`config.mk`:
```
export PLATFORM = asap7
export DESIGN_NAME = serdes_lb_bist
export DESIGN_NICKNAME = d
export VERILOG_FILES = /design/src/rtl/serdes_lb_pkg.sv /design/src/rtl/serdes_lb_pattern.sv /design/src/rtl/serdes_lb_bist.sv
export SDC_FILE = /design/constraint.sdc
export NUM_CORES = 1
export LEC_CHECK = 0
export ABC_CLOCK_PERIOD_IN_PS = 860
export BUFFER_PORTS_ARGS = -buffer_cell BUFx4_ASAP7_75t_R
export CAP_MARGIN = 20
export CORE_AREA = 1 1 27.3 27.5
export CORNER = TC
export CTS_CLUSTER_SIZE = 20
export DETAILED_ROUTE_END_ITERATION = 8
export DIE_AREA = 0 0 28.3 28.5
export PLACE_DENSITY = 0.87
export SETUP_SLACK_MARGIN = 40.0
export SLEW_MARGIN = 15
export SYNTH_ARGS = -nofsm -noshare
export SYNTH_HDL_FRONTEND = slang
export SYNTH_HIERARCHICAL = 1
export SYNTH_MINIMUM_KEEP_SIZE = 0
export SYNTH_SLANG_ARGS = --single-unit
```
`constraint.sdc`:
```
# times in ps, capacitances in fF
create_clock -name clk_i -period 860 [get_ports clk_i]
set_input_delay 43 -clock clk_i [delete_from_list [all_inputs] [get_ports clk_i]]
set_output_delay 43 -clock clk_i [all_outputs]
set_load 2 [all_outputs]
```
`src/rtl/serdes_lb_pkg.sv`:
```
// Shared constants, enums and the LFSR step function for the SERDES loopback BIST.
package serdes_lb_pkg;

   localparam logic [7:0]  K28_5     = 8'hBC;
   localparam logic [7:0]  K23_7     = 8'hF7;
   localparam logic [15:0] CAFE_WORD = 16'hCAFE;
   localparam logic [31:0] LFSR_SEED = 32'hFFFF_FFFF;
   // Feedback taps for x^32 + x^22 + x^2 + x + 1 (state bits 31, 21, 1, 0).
   localparam logic [31:0] LFSR_TAPS = 32'h8020_0003;

   typedef enum logic [1:0] {
      MODE_FIXED = 2'd0,
      MODE_COUNT = 2'd1,
      MODE_LFSR  = 2'd2,
      MODE_RSVD  = 2'd3
   } mode_e;

   typedef enum logic [1:0] {
      ST_HUNT   = 2'd0,
      ST_CHECK  = 2'd1,
      ST_LOCKED = 2'd2
   } state_e;

   function automatic logic [31:0] lfsr_next(input logic [31:0] s);
      return {s[30:0], ^(s & LFSR_TAPS)};
   endfunction

endpackage

```
`src/rtl/serdes_lb_pattern.sv`:
```
// Payload pattern source; one copy drives TX, a second predicts the expected RX payload.
module serdes_lb_pattern
   import serdes_lb_pkg::*;
#(
   parameter int DATA_W = 64
) (
   input  logic              clk_i,
   input  logic              rstn_i,
   input  logic              restart_i,
   input  logic              step_i,
   input  logic [1:0]        mode_i,
   output logic [DATA_W-1:0] pattern_o
);

   localparam int REP = (DATA_W + 31) / 32;

   logic [DATA_W-1:0]  cnt_q, cnt_d;
   logic [31:0]        lfsr_q, lfsr_d;
   logic [REP*32-1:0]  lfsr_rep_s;

   assign lfsr_rep_s = {REP{lfsr_q}};

   // next-state for counter and LFSR
   always_comb begin
      cnt_d  = cnt_q;
      lfsr_d = lfsr_q;
      if (restart_i) begin
         cnt_d  = '0;
         lfsr_d = LFSR_SEED;
      end else if (step_i) begin
         cnt_d  = cnt_q + DATA_W'(1);
         lfsr_d = lfsr_next(lfsr_q);
      end else begin
         cnt_d  = cnt_q;
         lfsr_d = lfsr_q;
      end
   end

   // pattern state registers
   always_ff @(posedge clk_i or negedge rstn_i) begin
      if (!rstn_i) begin
         cnt_q  <= '0;
         lfsr_q <= LFSR_SEED;
      end else begin
         cnt_q  <= cnt_d;
         lfsr_q <= lfsr_d;
      end
   end

   // payload selection; reserved mode behaves as fixed
   always_comb begin
      pattern_o = '0;
      case (mode_e'(mode_i))
         MODE_COUNT: pattern_o = cnt_q;
         MODE_LFSR:  pattern_o = lfsr_rep_s[DATA_W-1:0];
         default:    pattern_o = {(DATA_W/16){CAFE_WORD}};
      endcase
   end

endmodule

```
`src/rtl/serdes_lb_bist.sv`:
```
// SERDES loopback BIST: framed TX pattern generator plus RX checker with
// HUNT/CHECK/LOCKED lock tracking and saturating word/error counters.
module serdes_lb_bist
   import serdes_lb_pkg::*;
#(
   parameter int DATA_W      = 64,
   parameter int FRAME_LEN   = 16,
   parameter int LOCK_FRAMES = 4,
   parameter int LOSS_ERRS   = 8,
   parameter int CNT_W       = 32
) (
   input  logic                  clk_i,
   input  logic                  rstn_i,
   input  logic                  en_i,
   input  logic [1:0]            mode_i,
   input  logic                  clear_i,
   output logic [DATA_W-1:0]     tx_data_o,
   output logic [DATA_W/8-1:0]   tx_char_is_k_o,
   input  logic [DATA_W-1:0]     rx_data_i,
   input  logic [DATA_W/8-1:0]   rx_char_is_k_i,
   input  logic [DATA_W/8-1:0]   rx_not_in_table_i,
   input  logic [DATA_W/8-1:0]   rx_disp_err_i,
   output logic [1:0]            state_o,
   output logic                  locked_o,
   output logic                  err_o,
   output logic [CNT_W-1:0]      word_cnt_o,
   output logic [CNT_W-1:0]      err_cnt_o
);

   localparam int BYTES = DATA_W / 8;
   localparam int SEQ_W = DATA_W - 8;
   localparam int POS_W = $clog2(FRAME_LEN);
   localparam int LF_W  = $clog2(LOCK_FRAMES + 1);
   localparam int LE_W  = $clog2(LOSS_ERRS + 1);

   localparam logic [DATA_W-1:0] IDLE_WORD = DATA_W'({K23_7, K28_5});
   localparam logic [BYTES-1:0]  IDLE_K    = BYTES'(2'b11);
   localparam logic [BYTES-1:0]  COMMA_K   = BYTES'(1'b1);
   localparam logic [POS_W-1:0]  LAST_POS  = POS_W'(FRAME_LEN - 1);

   // ---------------- generator ----------------
   logic              gen_active_q, gen_active_d;
   logic [POS_W-1:0]  gen_pos_q, gen_pos_d;
   logic [SEQ_W-1:0]  gen_seq_q, gen_seq_d;
   logic [DATA_W-1:0] tx_data_q, tx_data_d;
   logic [BYTES-1:0]  tx_k_q, tx_k_d;
   logic              gen_restart_s, gen_step_s;
   logic [DATA_W-1:0] gen_pat_s;

   serdes_lb_pattern #(.DATA_W(DATA_W)) u_gen_pat (
      .clk_i     (clk_i),
      .rstn_i    (rstn_i),
      .restart_i (gen_restart_s),
      .step_i    (gen_step_s),
      .mode_i    (mode_i),
      .pattern_o (gen_pat_s)
   );

   // en_i is only looked at between frames, so a started frame always completes
   always_comb begin
      gen_active_d  = gen_active_q;
      gen_pos_d     = gen_pos_q;
      gen_seq_d     = gen_seq_q;
      tx_data_d     = IDLE_WORD;
      tx_k_d        = IDLE_K;
      gen_restart_s = 1'b0;
      gen_step_s    = 1'b0;
      if (!gen_active_q) begin
         if (en_i) begin
            tx_data_d     = {gen_seq_q, K28_5};
            tx_k_d        = COMMA_K;
            gen_seq_d     = gen_seq_q + SEQ_W'(1);
            gen_restart_s = 1'b1;
            gen_active_d  = 1'b1;
            gen_pos_d     = POS_W'(1);
         end else begin
            tx_data_d = IDLE_WORD;
            tx_k_d    = IDLE_K;
         end
      end else begin
         tx_data_d  = gen_pat_s;
         tx_k_d     = '0;
         gen_step_s = 1'b1;
         if (gen_pos_q == LAST_POS) begin
            gen_active_d = 1'b0;
            gen_pos_d    = '0;
         end else begin
            gen_pos_d = gen_pos_q + POS_W'(1);
         end
      end
   end

   // generator registers
   always_ff @(posedge clk_i or negedge rstn_i) begin
      if (!rstn_i) begin
         gen_active_q <= 1'b0;
         gen_pos_q    <= '0;
         gen_seq_q    <= '0;
         tx_data_q    <= IDLE_WORD;
         tx_k_q       <= IDLE_K;
      end else begin
         gen_active_q <= gen_active_d;
         gen_pos_q    <= gen_pos_d;
         gen_seq_q    <= gen_seq_d;
         tx_data_q    <= tx_data_d;
         tx_k_q       <= tx_k_d;
      end
   end

   assign tx_data_o      = tx_data_q;
   assign tx_char_is_k_o = tx_k_q;

   // ---------------- checker ----------------
   state_e            state_q, state_d;
   logic [POS_W-1:0]  chk_pos_q, chk_pos_d;
   logic [SEQ_W-1:0]  exp_seq_q, exp_seq_d;
   logic [LF_W-1:0]   frames_q, frames_d;
   logic [LE_W-1:0]   loss_q, loss_d;
   logic [CNT_W-1:0]  word_cnt_q, word_cnt_d, err_cnt_q, err_cnt_d;
   logic              err_q, err_d, locked_q, locked_d;
   logic              chk_restart_s, chk_step_s, word_err_s, count_word_s;
   logic              rx_idle_s, rx_comma_s, rx_code_err_s;
   logic [SEQ_W-1:0]  rx_seq_s;
   logic [DATA_W-1:0] chk_pat_s;

   serdes_lb_pattern #(.DATA_W(DATA_W)) u_chk_pat (
      .clk_i     (clk_i),
      .rstn_i    (rstn_i),
      .restart_i (chk_restart_s),
      .step_i    (chk_step_s),
      .mode_i    (mode_i),
      .pattern_o (chk_pat_s)
   );

   assign rx_idle_s     = (rx_data_i == IDLE_WORD) && (rx_char_is_k_i == IDLE_K);
   assign rx_comma_s    = (rx_data_i[7:0] == K28_5) && (rx_char_is_k_i == COMMA_K);
   assign rx_code_err_s = (|rx_not_in_table_i) || (|rx_disp_err_i);
   assign rx_seq_s      = rx_data_i[DATA_W-1:8];

   // lock state machine and word classification; idle words leave everything untouched
   always_comb begin
      state_d       = state_q;
      chk_pos_d     = chk_pos_q;
      exp_seq_d     = exp_seq_q;
      frames_d      = frames_q;
      loss_d        = loss_q;
      chk_restart_s = 1'b0;
      chk_step_s    = 1'b0;
      word_err_s    = 1'b0;
      count_word_s  = 1'b0;
      case (state_q)
         ST_HUNT: begin
            if (!rx_idle_s && rx_comma_s && !rx_code_err_s) begin
               exp_seq_d     = rx_seq_s + SEQ_W'(1);
               chk_pos_d     = POS_W'(1);
               chk_restart_s = 1'b1;
               frames_d      = '0;
               state_d       = ST_CHECK;
            end else begin
               state_d = ST_HUNT;
            end
         end
         ST_CHECK, ST_LOCKED: begin
            if (!rx_idle_s) begin
               if (chk_pos_q == '0) begin
                  word_err_s    = rx_code_err_s || !rx_comma_s || (rx_seq_s != exp_seq_q);
                  chk_restart_s = 1'b1;
                  exp_seq_d     = rx_seq_s + SEQ_W'(1);
               end else begin
                  word_err_s = rx_code_err_s || (|rx_char_is_k_i) || (rx_data_i != chk_pat_s);
                  chk_step_s = 1'b1;
               end
               chk_pos_d = (chk_pos_q == LAST_POS) ? '0 : chk_pos_q + POS_W'(1);
               if (state_q == ST_CHECK) begin
                  // a frame counts as clean once the following comma also checks out
                  if (word_err_s) begin
                     state_d = ST_HUNT;
                  end else if ((chk_pos_q == '0) && (frames_q == LF_W'(LOCK_FRAMES - 1))) begin
                     state_d = ST_LOCKED;
                     loss_d  = '0;
                  end else if (chk_pos_q == '0) begin
                     frames_d = frames_q + LF_W'(1);
                  end else begin
                     frames_d = frames_q;
                  end
               end else begin
                  count_word_s = 1'b1;
                  if (word_err_s && (loss_q == LE_W'(LOSS_ERRS - 1))) begin
                     state_d = ST_HUNT;
                     loss_d  = '0;
                  end else if (word_err_s) begin
                     loss_d = loss_q + LE_W'(1);
                  end else begin
                     loss_d = '0;
                  end
               end
            end else begin
               state_d = state_q;
            end
         end
         default: state_d = ST_HUNT;
      endcase
   end

   // saturating counters; clear wins over a same-cycle increment
   always_comb begin
      word_cnt_d = word_cnt_q;
      err_cnt_d  = err_cnt_q;
      if (clear_i) begin
         word_cnt_d = '0;
         err_cnt_d  = '0;
      end else begin
         if (count_word_s && (word_cnt_q != {CNT_W{1'b1}})) begin
            word_cnt_d = word_cnt_q + CNT_W'(1);
         end else begin
            word_cnt_d = word_cnt_q;
         end
         if (count_word_s && word_err_s && (err_cnt_q != {CNT_W{1'b1}})) begin
            err_cnt_d = err_cnt_q + CNT_W'(1);
         end else begin
            err_cnt_d = err_cnt_q;
         end
      end
      err_d    = word_err_s;
      locked_d = (state_d == ST_LOCKED);
   end

   // checker registers
   always_ff @(posedge clk_i or negedge rstn_i) begin
      if (!rstn_i) begin
         state_q    <= ST_HUNT;
         chk_pos_q  <= '0;
         exp_seq_q  <= '0;
         frames_q   <= '0;
         loss_q     <= '0;
         word_cnt_q <= '0;
         err_cnt_q  <= '0;
         err_q      <= 1'b0;
         locked_q   <= 1'b0;
      end else begin
         state_q    <= state_d;
         chk_pos_q  <= chk_pos_d;
         exp_seq_q  <= exp_seq_d;
         frames_q   <= frames_d;
         loss_q     <= loss_d;
         word_cnt_q <= word_cnt_d;
         err_cnt_q  <= err_cnt_d;
         err_q      <= err_d;
         locked_q   <= locked_d;
      end
   end

   assign state_o    = state_q;
   assign locked_o   = locked_q;
   assign err_o      = err_q;
   assign word_cnt_o = word_cnt_q;
   assign err_cnt_o  = err_cnt_q;

endmodule

```
Yosys cells after proc, flatten, opt, wreduce, memory -nomap -nowiden
Index checks and enable logic that the tools add are counted.

storage, ports and cells
  latch bits = 0
  output and inout bits = 140
  input port bits = 94
  ROM bits = 0
  RAM bits = 0
  bits in registers = 460
  memories kept = 0
  logic and storage cells = 159

operators by class
  div/mod/pow operators = 0
  mux-type cells = 68
  multipliers = 0
  shift operators = 0
  magnitude comparators = 0
  bitwise logic cells = 2
  add/sub/neg operators = 10
  eq/ne operators = 25
  reduce and logical (&&, ||, !) cells = 36

operators with widths
  operator                 count
  $mux W64                 6
  $mux W32                 8
  $pmux W64 S2             2
  $mux W56                 3
  $add A64 B1 Y64 const B  2
  $add A56 B1 Y56 const B  2
  $pmux W56 S2             1
  $add A32 B1 Y32 const B  2
  $eq A64 B16 Y1 const B   1
  $ne A32 B32 Y1 const B   2
  $ne A64 B64 Y1           1
  $reduce_xor A32 Y1       2
  $ne A56 B56 Y1           1
  $mux W4                  11
  $reduce_or A8 Y1         3
  $mux W1                  20
  $mux W3                  6
  $ne A2 B2 Y1 const B     7
  $add A4 B1 Y4 const B    3
  $mux W2                  6
  $reduce_bool A2 Y1       6
  $logic_and A1 B1 Y1      9
  $eq A4 B4 Y1 const B     2
  $eq A8 B1 Y1 const B     1
  23 further kinds         34

Logic depth before layout (Yosys ltp)
Gate-level depths: netlist of the first run.

  word-level depth = 14
  depth in mapped cells = 18
  gate-level depth less buffers = 12

By module
Netlist of the first run, hierarchy kept.

by module, submodules not included
  module                          cells an instance  sequential area each (µm²)  area an instance (µm²)  times used
  serdes_lb_bist                  1570               98.940                      225.742                 1
  serdes_lb_pattern at u_gen_pat  644                36.392                      92.350                  1
  serdes_lb_pattern at u_chk_pat  649                36.392                      92.116                  1

Least setup slack after synthesis of the first run
No wires, ideal clock.

  path kind = input to register
  from = input rx_data_i[49]
  to = register u_chk_pat.cnt_q[47]
  stages on the path = 18
  path buffers = 6
  setup time = 20.8 ps
  arrival time = 566.7 ps
  slack = 272.6 ps
  data required time = 839.2 ps
  cells stage by stage = BUFx3 OR4x1 OR5x1 OR5x1 OR5x1 BUFx3 AOI21x1 AO21x2 INVx1 BUFx3 BUFx3 NOR2x1 BUFx2 OR4x1 BUFx2 OR3x1 OR3x1 AND3x1

on the way
  cells in the longest elaborated chain, start to end = 8
  elaborated cells between the ends (all ways) = 12
  those cells by class = eq/ne: 1; mux: 6; reduce/logical: 5

ends and longest elaborated chain
  what                                                   line                     source
  from (decl)                                            serdes_lb_bist.sv:19     input logic [DATA_W-1:0] rx_data_i,
  $eq A64 B16 Y1 *                                       serdes_lb_bist.sv:135    assign rx_idle_s = (rx_data_i == IDLE_WORD) && (rx_char_is_k_i == IDLE_K);
  $logic_and A1 B1 Y1 *                                  serdes_lb_bist.sv:135
  $logic_not A1 Y1                                       n/a
  $logic_and A1 B1 Y1 (2 in a row)                       serdes_lb_bist.sv:153    if (!rx_idle_s && rx_comma_s && !rx_code_err_s) begin
  $mux W1                                                serdes_lb_bist.sv:153
  $pmux W1 S2 *                                          serdes_lb_bist.sv:151    case (state_q)
  named net chk_restart_s                                serdes_lb_bist.sv:121    logic chk_restart_s, chk_step_s, word_err_s, count_word_s;
  $mux W64 / $reduce_bool A2 Y1 (equally long branches)  n/a
  to (signal assigned)                                   serdes_lb_pattern.sv:45  cnt_q <= cnt_d;
  to (decl)                                              serdes_lb_pattern.sv:17  logic [DATA_W-1:0] cnt_q, cnt_d;

The timed path passes the listed nets; every way through them passes the cells marked *.
A chain may end at the register's enable or synchronous reset.

Final worst setup path of the first run
  from = input rx_data_i[61]
  to = register u_chk_pat.cnt_q[34]

on the way
  elaborated cells between the ends (all ways) = 12
  those cells by class = eq/ne: 1; mux: 6; reduce/logical: 5

RTL lines
  what                                 line                   source
  $eq A64 B16 Y1                       serdes_lb_bist.sv:135
  $logic_and A1 B1 Y1                  serdes_lb_bist.sv:135
  $mux W1                              serdes_lb_bist.sv:164  if (!rx_idle_s) begin
  $mux W1                              serdes_lb_bist.sv:151
  named net chk_step_s                 serdes_lb_bist.sv:121
  $reduce_bool A2 Y1 (no source line)  n/a

The timed path passes the listed nets, and every way through them passes these cells.

==> results of run 1 <==
-- cells by family after synthesis --
| group | Yosys count | synth area share [%] |
|---|---|---|
| AND/OR/NAND/NOR | 1143 | 26.4 |
| AO/OA/AOI/OAI | 538 | 15.5 |
| buffers and inverters | 482 | 6.73 |
| flip-flops | 453 | 41.9 |
| XOR/XNOR | 243 | 9.50 |
| other | 4 | 0.0427 |
-- metrics by stage --
step	cells	hold slack (ps)	utilization [%]	instance area [um^2]	setup slack (ps)
after floorplan	3318	16.3	-	430	273
after global placement	3602	55.9	65.0	447	211
after detailed placement	3602	55.2	65.0	447	209
after CTS	3672	0.0945	66.8	459	291
after global routing	3675	1.31	67.0	460	272
final	3675	7.02	67.0	460	281
-- final timing paths --
| check | end | cells past startpoint | slack (ps) | from |
|---|---|---|---|---|
| hold / removal | exp_seq_q[14] | 3 | 7 | rx_data_i[22] |
| hold reg to reg | frames_q[2] | 1 | 55 | frames_q[2] |
| setup / recovery | u_chk_pat/cnt_q[34] | 13 | 281 | rx_data_i[61] |
| max in group asynchronous | u_chk_pat/lfsr_q[30] | 5 | 692 | rstn_i |
| min in group asynchronous | gen_seq_q[12] | 5 | 21 | rstn_i |
| setup reg to reg | u_chk_pat/cnt_q[42] | 10 | 291 | locked_o |
-- cell usage after synthesis, drive strengths merged, types with 49 or more instances --
cell type	number	area share [%]
OA21	71	1.8
NOR2	49	1.0
AO21	139	3.0
OR4	207	5.2
INV	277	3.0
AND2	154	3.3
OAI22	61	2.2
XOR2	150	5.9
NAND2	160	3.4
OAI21	85	2.4
BUF	205	3.8
DFFASRHQN	453	42
OR2	78	1.7
AND3	171	3.7
OR3	174	3.7
OR5	71	2.0
XNOR2	93	3.6
AOI22	88	3.1
-- layer usage --
metal	part of all wire (%)	vias to the layer above	track usage, %
M6	0.14	0	0.0384
M7	0	-	0
M1	-	10652	-
M2	30	16753	35.2
M4	18	394	4.43
M3	48	3243	27.9
M5	3.7	17	3.05
-- power by group through the flow --
stage	sequential [mW]	combinational [mW]	clock, mW
finish	0.754	0.552	0.446
detailed placement	0.762	0.536	0
floorplan	0.713	0.451	0
global route	0.760	0.573	0.463
CTS	0.751	0.541	0.446
global placement	0.760	0.532	0
-- state kept, by name, summed over array words and instances (netlist names), 2 cells and up --
| signal | flops |
|---|---|
| gen_seq_q | 56 |
| u_chk_pat/lfsr_q | 32 |
| chk_pos_q | 4 |
| frames_q | 3 |
| exp_seq_q | 56 |
| u_gen_pat/cnt_q | 64 |
| gen_pos_q | 4 |
| word_cnt_o | 32 |
| loss_q | 4 |
| u_chk_pat/cnt_q | 64 |
| err_cnt_o | 32 |
| u_gen_pat/lfsr_q | 32 |
| tx_char_is_k_o | 2 |
| tx_data_o | 64 |
-- tightest hold or removal path: cells and delay by family --
family,cells,cell delay (ps)
AOI/OAI and AO/OA,1,23
xor gates and xnor gates,1,30
buffers and inverters,1,26
-- cell type report --
class,instances,area [um^2]
Timing Repair Buffer,279,28.7
Clock buffer,38,9.56
Tie cell,459,20.1
Clock inverter,2,0.175
Tap cell,243,7.09
Sequential cell,453,172
Inverter,277,12.2
Multi-Input combinational cell,1924,211
Fill cell,3359,227
-- repair_timing --
action,4_1_cts,5_1_grt
hold endpoints to repair,177,0
hold buffers,30,0
setup endpoints to repair,0,0
==> reports/metrics.cfg, run 1 <==
[global_routing]
grt_max_degree = 133
grt_pass1_wl_um = 14900
gr-total-overflow = 0
grtUsageTotal_pct = 14.3
grt_pass1_vias = 26712

[sta]
fin_tns_setup_ps = 0
hold_viol = 0
period_share_pct = 67.4
worst_clock_skew_ps = 12.5
min_period_ps = 579
worstMarginPinSlew_ps = 260
fmax_ghz = 1.73
slew_headroom_pct = 18.6
slew_viol_final = 0
finalSetupViolCount = 0
rsz0062_at_grt = false

[placement]
post-dp-hpwl_um = 7360
routabilityCongestion = 0.688
placement.io_buffers = 227

[finish]
areaGrowthSynthToFinish_pct = 12.2
fin_nets = 3515
antenna_cells = 0
final_cell_mix = DFFASRHQNx1 (453), TIEHIx1 (453), INVx1 (273), BUFx4 (226), OR4x1 (207)
post_route_cells_drive_above_1_share_pct = 26.4

[cts]
htree_levels = 1
cts_tree = built
clk_path_buf_depth = 3
path_clk_slew_ps = 19
clk_latency_ps = 101
cts.sinks = 453
clockRootBuffer = BUFx8
post_cts.repair.setup_buffers = 0
cts_buffers = 27

[power_and_ir_drop]
switching_share_pct = 35.7
irDropWorstVdd_mv = 2.58
pwr-share-seq_pct = 43.0
power.leakage_nw = 342
p_clk_share_pct = 25.5
comb_power_share_pct = 31.5
p_sw_uw = 625
p_int_mw = 1.13
p_per_area_nw_per_um2 = 3810
power_mw = 1.75

[critical_path]
crit_chain = BUFx2, BUFx4, OR4x1, OR5x1, OR5x1, OR5x1, AND3x1, BUFx3, NOR2x1, OR3x1, OR4x1, OR5x1, AND3x2
arrival_ps = 657
crit_path_top_delay_cell = OR3x1
cp_max_fo = 36
end_kind = flip-flop
crit_buf_inv = 3
path_class = input pin to flip-flop
cp_slowest_stage_delay_ps = 86
required_ps = 937
path_delay_family = simple AND/OR/NAND/NOR gates
start_kind = input pin
cp_common_cell = OR5x1

[floorplan]
ios = 234
die_y_um = 28.5
rows = 97
dieArea_um2 = 807
core_area_um2 = 687
start_util_pct = 59.7
die_width_um = 28.3

[synthesis]
synth.distinct_cells = 41
synth_warnings = 34
syn_area_per_cell_um2 = 0.143
netlist_instances = 2863
synth_seq_cells = 453
synth_area_um2 = 410
seq_area_frac_synth_pct = 41.9
synthArstFlopShare_pct = 100
ys.flop_type = DFFASRHQNx1

[job]
drv_cap = 0

[worst_hold_path]
worst_hold_path_type = input pin to flip-flop

[detailed_routing]
dr_wl_m4_um = 1790
m3_length_um = 4790
drc = 0
wl_per_cell_um = 2.71
via_per_inst = 8.45
drt_first_pass_iters = 6
wl_m2_um = 3020
wl_um = 9980
ant_nets = 0
dr_total_vias = 31059
drt_iter0_drc = 1072

[run_status]
status = complete, no violations

(Power assumes the default switching activity.)
==> inputs of run 2 (changes only) <==
--- a/config.mk
+++ b/config.mk
@@ -5,7 +5,7 @@
 export SDC_FILE = /design/constraint.sdc
 export NUM_CORES = 1
 export LEC_CHECK = 0
-export ABC_CLOCK_PERIOD_IN_PS = 860
+export ABC_CLOCK_PERIOD_IN_PS = 570
 export BUFFER_PORTS_ARGS = -buffer_cell BUFx4_ASAP7_75t_R
 export CAP_MARGIN = 20
 export CORE_AREA = 1 1 27.3 27.5
==> constraint.sdc (replaced) <==
# times in ps, capacitances in fF
create_clock -name clk_i -period 570 [get_ports clk_i]
set_input_delay 28.5 -clock clk_i [delete_from_list [all_inputs] [get_ports clk_i]]
set_output_delay 28.5 -clock clk_i [all_outputs]
set_load 2 [all_outputs]
==> reports/metrics.cfg, run 2 (synthesis gave the netlist of run 1 again) <==
[finish]
fin_nets = 3572  ; +1.6%
antenna_cells = 0  ; unchanged
finalInstanceArea_um2 = 464  ; +0.87%
areaGrowthSynthToFinish_pct = 13.2
post_route_cells_drive_above_1_share_pct = 27.5  ; +1.1 points
num-fill-cells = 3370  ; +0.33%
final_cell_mix = DFFASRHQNx1 (453), TIEHIx1 (453), INVx1 (272), BUFx4 (226), OR4x1 (207)

[placement]
placement.io_buffers = 227  ; unchanged
post-dp-hpwl_um = 7370  ; +0.10%
routabilityCongestion = 0.672  ; -2.4%
place_area_um2 = 450  ; +0.54%

[global_routing]
use_m2_pct = 35.6  ; +0.35 points
grtUsagem3_pct = 27.9  ; about the same
gr-total-overflow = 0  ; unchanged
grt_max_degree = 103  ; -23%
grt-busiest-layer = M2
grt_pass1_vias = 26958  ; +0.92%
grt_pass1_wl_um = 15000  ; +0.24%
use_m4_pct = 3.92  ; -0.51 points
grtUsageTotal_pct = 14.3  ; +0.038 points

[sta]
finalSetupViolCount = 0  ; unchanged
hold_viol = 0  ; unchanged
fin_tns_setup_ps = 0  ; unchanged
worst_clock_skew_ps = 12.8  ; +0.375 ps
rsz0062_at_grt = false
worstMarginPinSlew_ps = 289  ; +29.0 ps
slew_viol_final = 0  ; unchanged
slew_headroom_pct = 9.53  ; -9.1 points
fmax_ghz = 1.93
period_share_pct = 91.1
min_period_ps = 519

[cts]
post_cts.repair.setup_buffers = 0  ; unchanged
clk_latency_ps = 104  ; +3 ps
path_clk_slew_ps = 20  ; about the same
cts_buffers = 27  ; unchanged
cts_tree = built
clk_path_buf_depth = 3  ; unchanged
cts.sinks = 453  ; unchanged
htree_levels = 1  ; unchanged
clockRootBuffer = BUFx8

[critical_path]
crit_path_top_delay_cell = DFFASRHQNx1
path_class = flip-flop to flip-flop
reg2reg_slack_ps = 51  ; -240 ps
r2r.worst_path.cells = 9  ; -1
cp_common_cell = OR3x1
crit_start = gen_seq_q[2]
r2r_end = gen_seq_q[54]
r2r_start = gen_seq_q[2]
arrival_ps = 594  ; -63 ps
required_ps = 644  ; -293 ps
cp-endpoint = gen_seq_q[54]
start_kind = flip-flop
crit_chain = OR3x1, OR4x1, OR5x1, OR2x6, OR3x1, OR3x1, OR5x1, OR3x1, XNOR2x1
cp_slowest_stage_delay_ps = 77  ; -8 ps
end_kind = flip-flop
cp_max_fo = 7  ; -81%

[detailed_routing]
drt_iter0_drc = 967  ; -9.8%
m3_length_um = 4820  ; +0.56%
drc = 0  ; unchanged
wl_per_cell_um = 2.68  ; -1.2%
wl_m2_um = 3050  ; +1.0%
dr_total_vias = 31349  ; +0.93%
drt_first_pass_iters = 4  ; -2
via_per_inst = 8.41  ; -0.50%
ant_nets = 0  ; unchanged
dr_wl_m4_um = 1720  ; -3.5%
wl_um = 10000  ; +0.21%

[job]
drv_cap = 0  ; unchanged

[worst_hold_path]
worst_hold_path_type = input pin to asynchronous set/reset pin

[power_and_ir_drop]
irDropWorstVdd_mv = 3.78  ; +47%
power.leakage_nw = 347  ; +1.3%
p_per_area_nw_per_um2 = 5720  ; +50%

[floorplan]
rows = 97  ; unchanged
die_y_um = 28.5  ; unchanged
start_util_pct = 59.7  ; unchanged
core_area_um2 = 687  ; unchanged
ios = 234  ; unchanged
dieArea_um2 = 807  ; unchanged
die_width_um = 28.3  ; unchanged

[run_status]
status = complete, no violations

-- run 2: cell count changes in the layout (fill, tap and decap cells not counted), sizes merged --
cell,delta
BUF,+53
-- run 2: report_power, final --
group	switching [mW]	internal, mW	total (mW)	leakage, nW
combinational	0.418	0.423	0.841	257
sequential	0.210	0.936	1.15	74.5
clock	0.325	0.342	0.667	14.8
total	0.953	1.70	2.65	347
-- run 2: through the flow --
stage | total power [mW] | cells | utilization (%) | hold slack [ps] | setup WS, ps
floorplan | 1.76 | 3318 | - | 1.83 | 41.5
global placement | 1.97 | 3623 | 65.4 | 34.4 | 51.3
detailed placement | 1.98 | 3623 | 65.4 | 31.1 | 49.5
CTS | 2.65 | 3728 | 67.5 | 0.00505 | 53.9
global route | 2.72 | 3728 | 67.5 | 0.360 | 41.3
finish | 2.65 | 3728 | 67.5 | 4.54 | 50.5
-- run 2: routing by layer --
layer	part of all wire, %	vias to the layer above
M7	0.090	-
M5	3.7	30
M6	0.27	4
M3	48	3183
M1	-	10761
M4	17	418
M2	30	16953
-- run 2: worst min path at each step --
stage / slack [ps] / to / from / cells after the start
final: 5 / u_chk_pat/lfsr_q[16] / rstn_i / 4
after global routing: 0.4 / exp_seq_q[53] / rx_data_i[61] / 4
after CTS: 0.005 / u_chk_pat/lfsr_q[16] / rstn_i / 4
after detailed placement: 31 / tx_data_o[28] / rstn_i / 1
after global placement: 34 / tx_data_o[28] / rstn_i / 1
after floorplan: 2 / tx_char_is_k_o[0] / rstn_i / 0
-- run 2: what timing repair did --
action,4_1_cts,5_1_grt
hold buffers,69,0
endpoints found under the hold margin,189,0
endpoints found under the setup margin,0,0
-- run 2: worst max-delay path: cells and delay by family (launching register included) --
| family | cells | cell delay, ps |
|---|---|---|
| XOR/XNOR | 1 | 14 |
| flip-flops | 1 | 77 |
| AND/OR/NAND/NOR | 8 | 396 |
-- run 2: final cells by class --
| cell class | count | area (um^2) | area share [%] |
|---|---|---|---|
| multi-input cells | 1924 | 211 | 45.4 |
| flip-flops and latches | 453 | 172 | 37.0 |
| repair buffers | 336 | 32.9 | 7.08 |
| tie cells | 459 | 20.1 | 4.33 |
| inverters | 277 | 12.2 | 2.63 |
| clock buffers | 34 | 9.20 | 1.98 |
| well taps | 243 | 7.09 | 1.53 |
| clock inverters | 2 | 0.335 | 0.0722 |
==> inputs of run 3 (changes only) <==
--- a/config.mk
+++ b/config.mk
@@ -6,7 +6,7 @@
 export NUM_CORES = 1
 export LEC_CHECK = 0
 export ABC_CLOCK_PERIOD_IN_PS = 570
-export BUFFER_PORTS_ARGS = -buffer_cell BUFx4_ASAP7_75t_R
+export BUFFER_PORTS_ARGS = -buffer_cell BUFx2_ASAP7_75t_R
 export CAP_MARGIN = 20
 export CORE_AREA = 1 1 27.3 27.5
 export CORNER = TC
==> reports/metrics.cfg, run 3 (synthesis gave the netlist of run 1 again) <==
[run_status]
status = complete, no violations

[finish]
fin_nets = 3572  ; unchanged
final_cells = 3731  ; +0.080%
post_route_cells_drive_above_1_share_pct = 27.6  ; +0.062 points
areaGrowthSynthToFinish_pct = 11.8
final_cell_mix = DFFASRHQNx1 (453), TIEHIx1 (453), BUFx2 (296), INVx1 (272), OR4x1 (207)
antenna_cells = 0  ; unchanged
finalInstanceArea_um2 = 458  ; -1.2%

[critical_path]
path_delay_family = simple AND/OR/NAND/NOR gates
cp_max_fo = 24  ; +17
required_ps = 647  ; +3 ps
crit_path_top_delay_cell = DFFASRHQNx1
start_kind = flip-flop
end_kind = flip-flop
arrival_ps = 585  ; -8 ps
path_class = flip-flop to flip-flop
cp_slowest_stage_delay_ps = 83  ; +5 ps
crit_chain = OR4x1, OR3x1, OR4x1, OR4x1, NOR2x1, NOR3x1, NAND2x2, NOR2x1, NOR3x1
crit_buf_inv = 0  ; unchanged
cp_common_cell = OR4x1

[sta]
hold_viol = 0  ; unchanged
rsz0062_at_grt = false
slew_viol_final = 0  ; unchanged
worstMarginPinSlew_ps = 296  ; +6.70 ps
worst_clock_skew_ps = 11.9  ; -0.978 ps
slew_headroom_pct = 7.44  ; -2.1 points
period_share_pct = 89.2  ; -1.9 points
fin_tns_setup_ps = 0  ; unchanged
min_period_ps = 508  ; -11.0 ps
finalSetupViolCount = 0  ; unchanged
fmax_ghz = 1.97  ; +2.2%

[global_routing]
grt_pass1_wl_um = 15000  ; +0.26%
grtUsageTotal_pct = 14.3  ; +0.015 points
grt_pass1_vias = 27225  ; +0.99%
grt_max_degree = 120  ; +17%
gr-total-overflow = 0  ; unchanged

[detailed_routing]
wl_per_cell_um = 2.69  ; +0.39%
dr_total_vias = 31392  ; +0.14%
via_per_inst = 8.41  ; about the same
drt_iter0_drc = 1022  ; +5.7%
drc = 0  ; unchanged
wl_um = 10000  ; +0.47%
drt_first_pass_iters = 4  ; unchanged
ant_nets = 0  ; unchanged

[placement]
post-dp-hpwl_um = 7400  ; +0.46%
dp.cells = 3625  ; +0.055%
routabilityCongestion = 0.670  ; -0.33%
placement.io_buffers = 227  ; unchanged
place_area_um2 = 443  ; -1.4%

[power_and_ir_drop]
power.leakage_nw = 332  ; -4.3%
p_per_area_nw_per_um2 = 5710  ; -0.11%
irDropWorstVdd_mv = 3.72  ; -1.6%

[floorplan]
ios = 234  ; unchanged
die_y_um = 28.5  ; unchanged
start_util_pct = 59.7  ; unchanged
dieArea_um2 = 807  ; unchanged
rows = 97  ; unchanged
core_area_um2 = 687  ; unchanged
die_width_um = 28.3  ; unchanged

[cts]
clk_latency_ps = 100  ; -3 ps
cts_tree = built
path_clk_slew_ps = 17  ; -3 ps
cts.sinks = 453  ; unchanged
cts_buffers = 27  ; unchanged
htree_levels = 1  ; unchanged
clk_path_buf_depth = 3  ; unchanged
clockRootBuffer = BUFx8

[job]
drv_cap = 0  ; unchanged

[worst_hold_path]
worst_hold_path_type = input pin to flip-flop

[run 3: cell count changes in the layout (fill, tap and decap cells not counted), sizes merged]
| cell | change |
|---|---|
| BUF | +4 |
| INV | -2 |
| CKINVDC | +1 |
[run 3: layout make-up]
class	count	area, um^2
fill	3295	229
multi-input combinational	1924	211
sequential	453	172
timing repair buffer	336	26.8
tie	459	20.1
inverter	277	12.2
clock buffer	38	9.52
tap	243	7.09
clock inverter	1	0.350
[run 3: power breakdown]
part           leakage [nW]  switching [mW]  internal (mW)
logic                   243           0.416          0.382
registers              74.5           0.210          0.936
clock network          14.8           0.326          0.348
[run 3: path summary, 6_finish.rpt]
path                            depth (start not counted)          start                  end  slack (ps)
worst max-delay path                                    9   err_cnt_o[0]        err_cnt_o[17]          62
worst min-delay path                                    4  rx_data_i[37]        exp_seq_q[35]           5
worst max register to register                          9   err_cnt_o[0]        err_cnt_o[17]          62
worst min register to register                          1   exp_seq_q[4]         exp_seq_q[4]          58
max in group asynchronous                               7         rstn_i    tx_char_is_k_o[1]         409
min in group asynchronous                               6         rstn_i  u_gen_pat/cnt_q[46]          17
[run 3: metal layers]
layer  vias to the layer above  track usage (%)  routed length, um
M1                       10765                -                  -
M2                       16983             34.6               3020
M3                        3229             28.3               4850
M4                         401             4.39               1770
M5                          14             3.54                394
M6                           0                0                 13
M7                           -                0                  0
[run 3: per-stage QoR]
| step | setup slack, ps | hold WS (ps) | power (mW) | utilization [%] |
|---|---|---|---|---|
| global placement | 59.1 | 43.8 | 1.92 | 64.4 |
| floorplan | 41.5 | 1.83 | 1.76 | - |
| finish | 61.5 | 5.05 | 2.62 | 66.7 |
| detailed placement | 55.9 | 44.0 | 1.94 | 64.5 |
| CTS | 65.4 | 0.129 | 2.60 | 66.6 |
| global route | 48.6 | 2.48 | 2.68 | 66.7 |
[run 3: worst min-delay path: stages]
cell    delay [ps]
BUFx2           23
AND3x1          20
XOR2x2          25
OA21x2          22
[run 3: timing repair]
action                                 in CTS  in global routing
hold buffers                               63                  1
setup buffers                               0                  0
endpoints found under the hold margin     108                  2
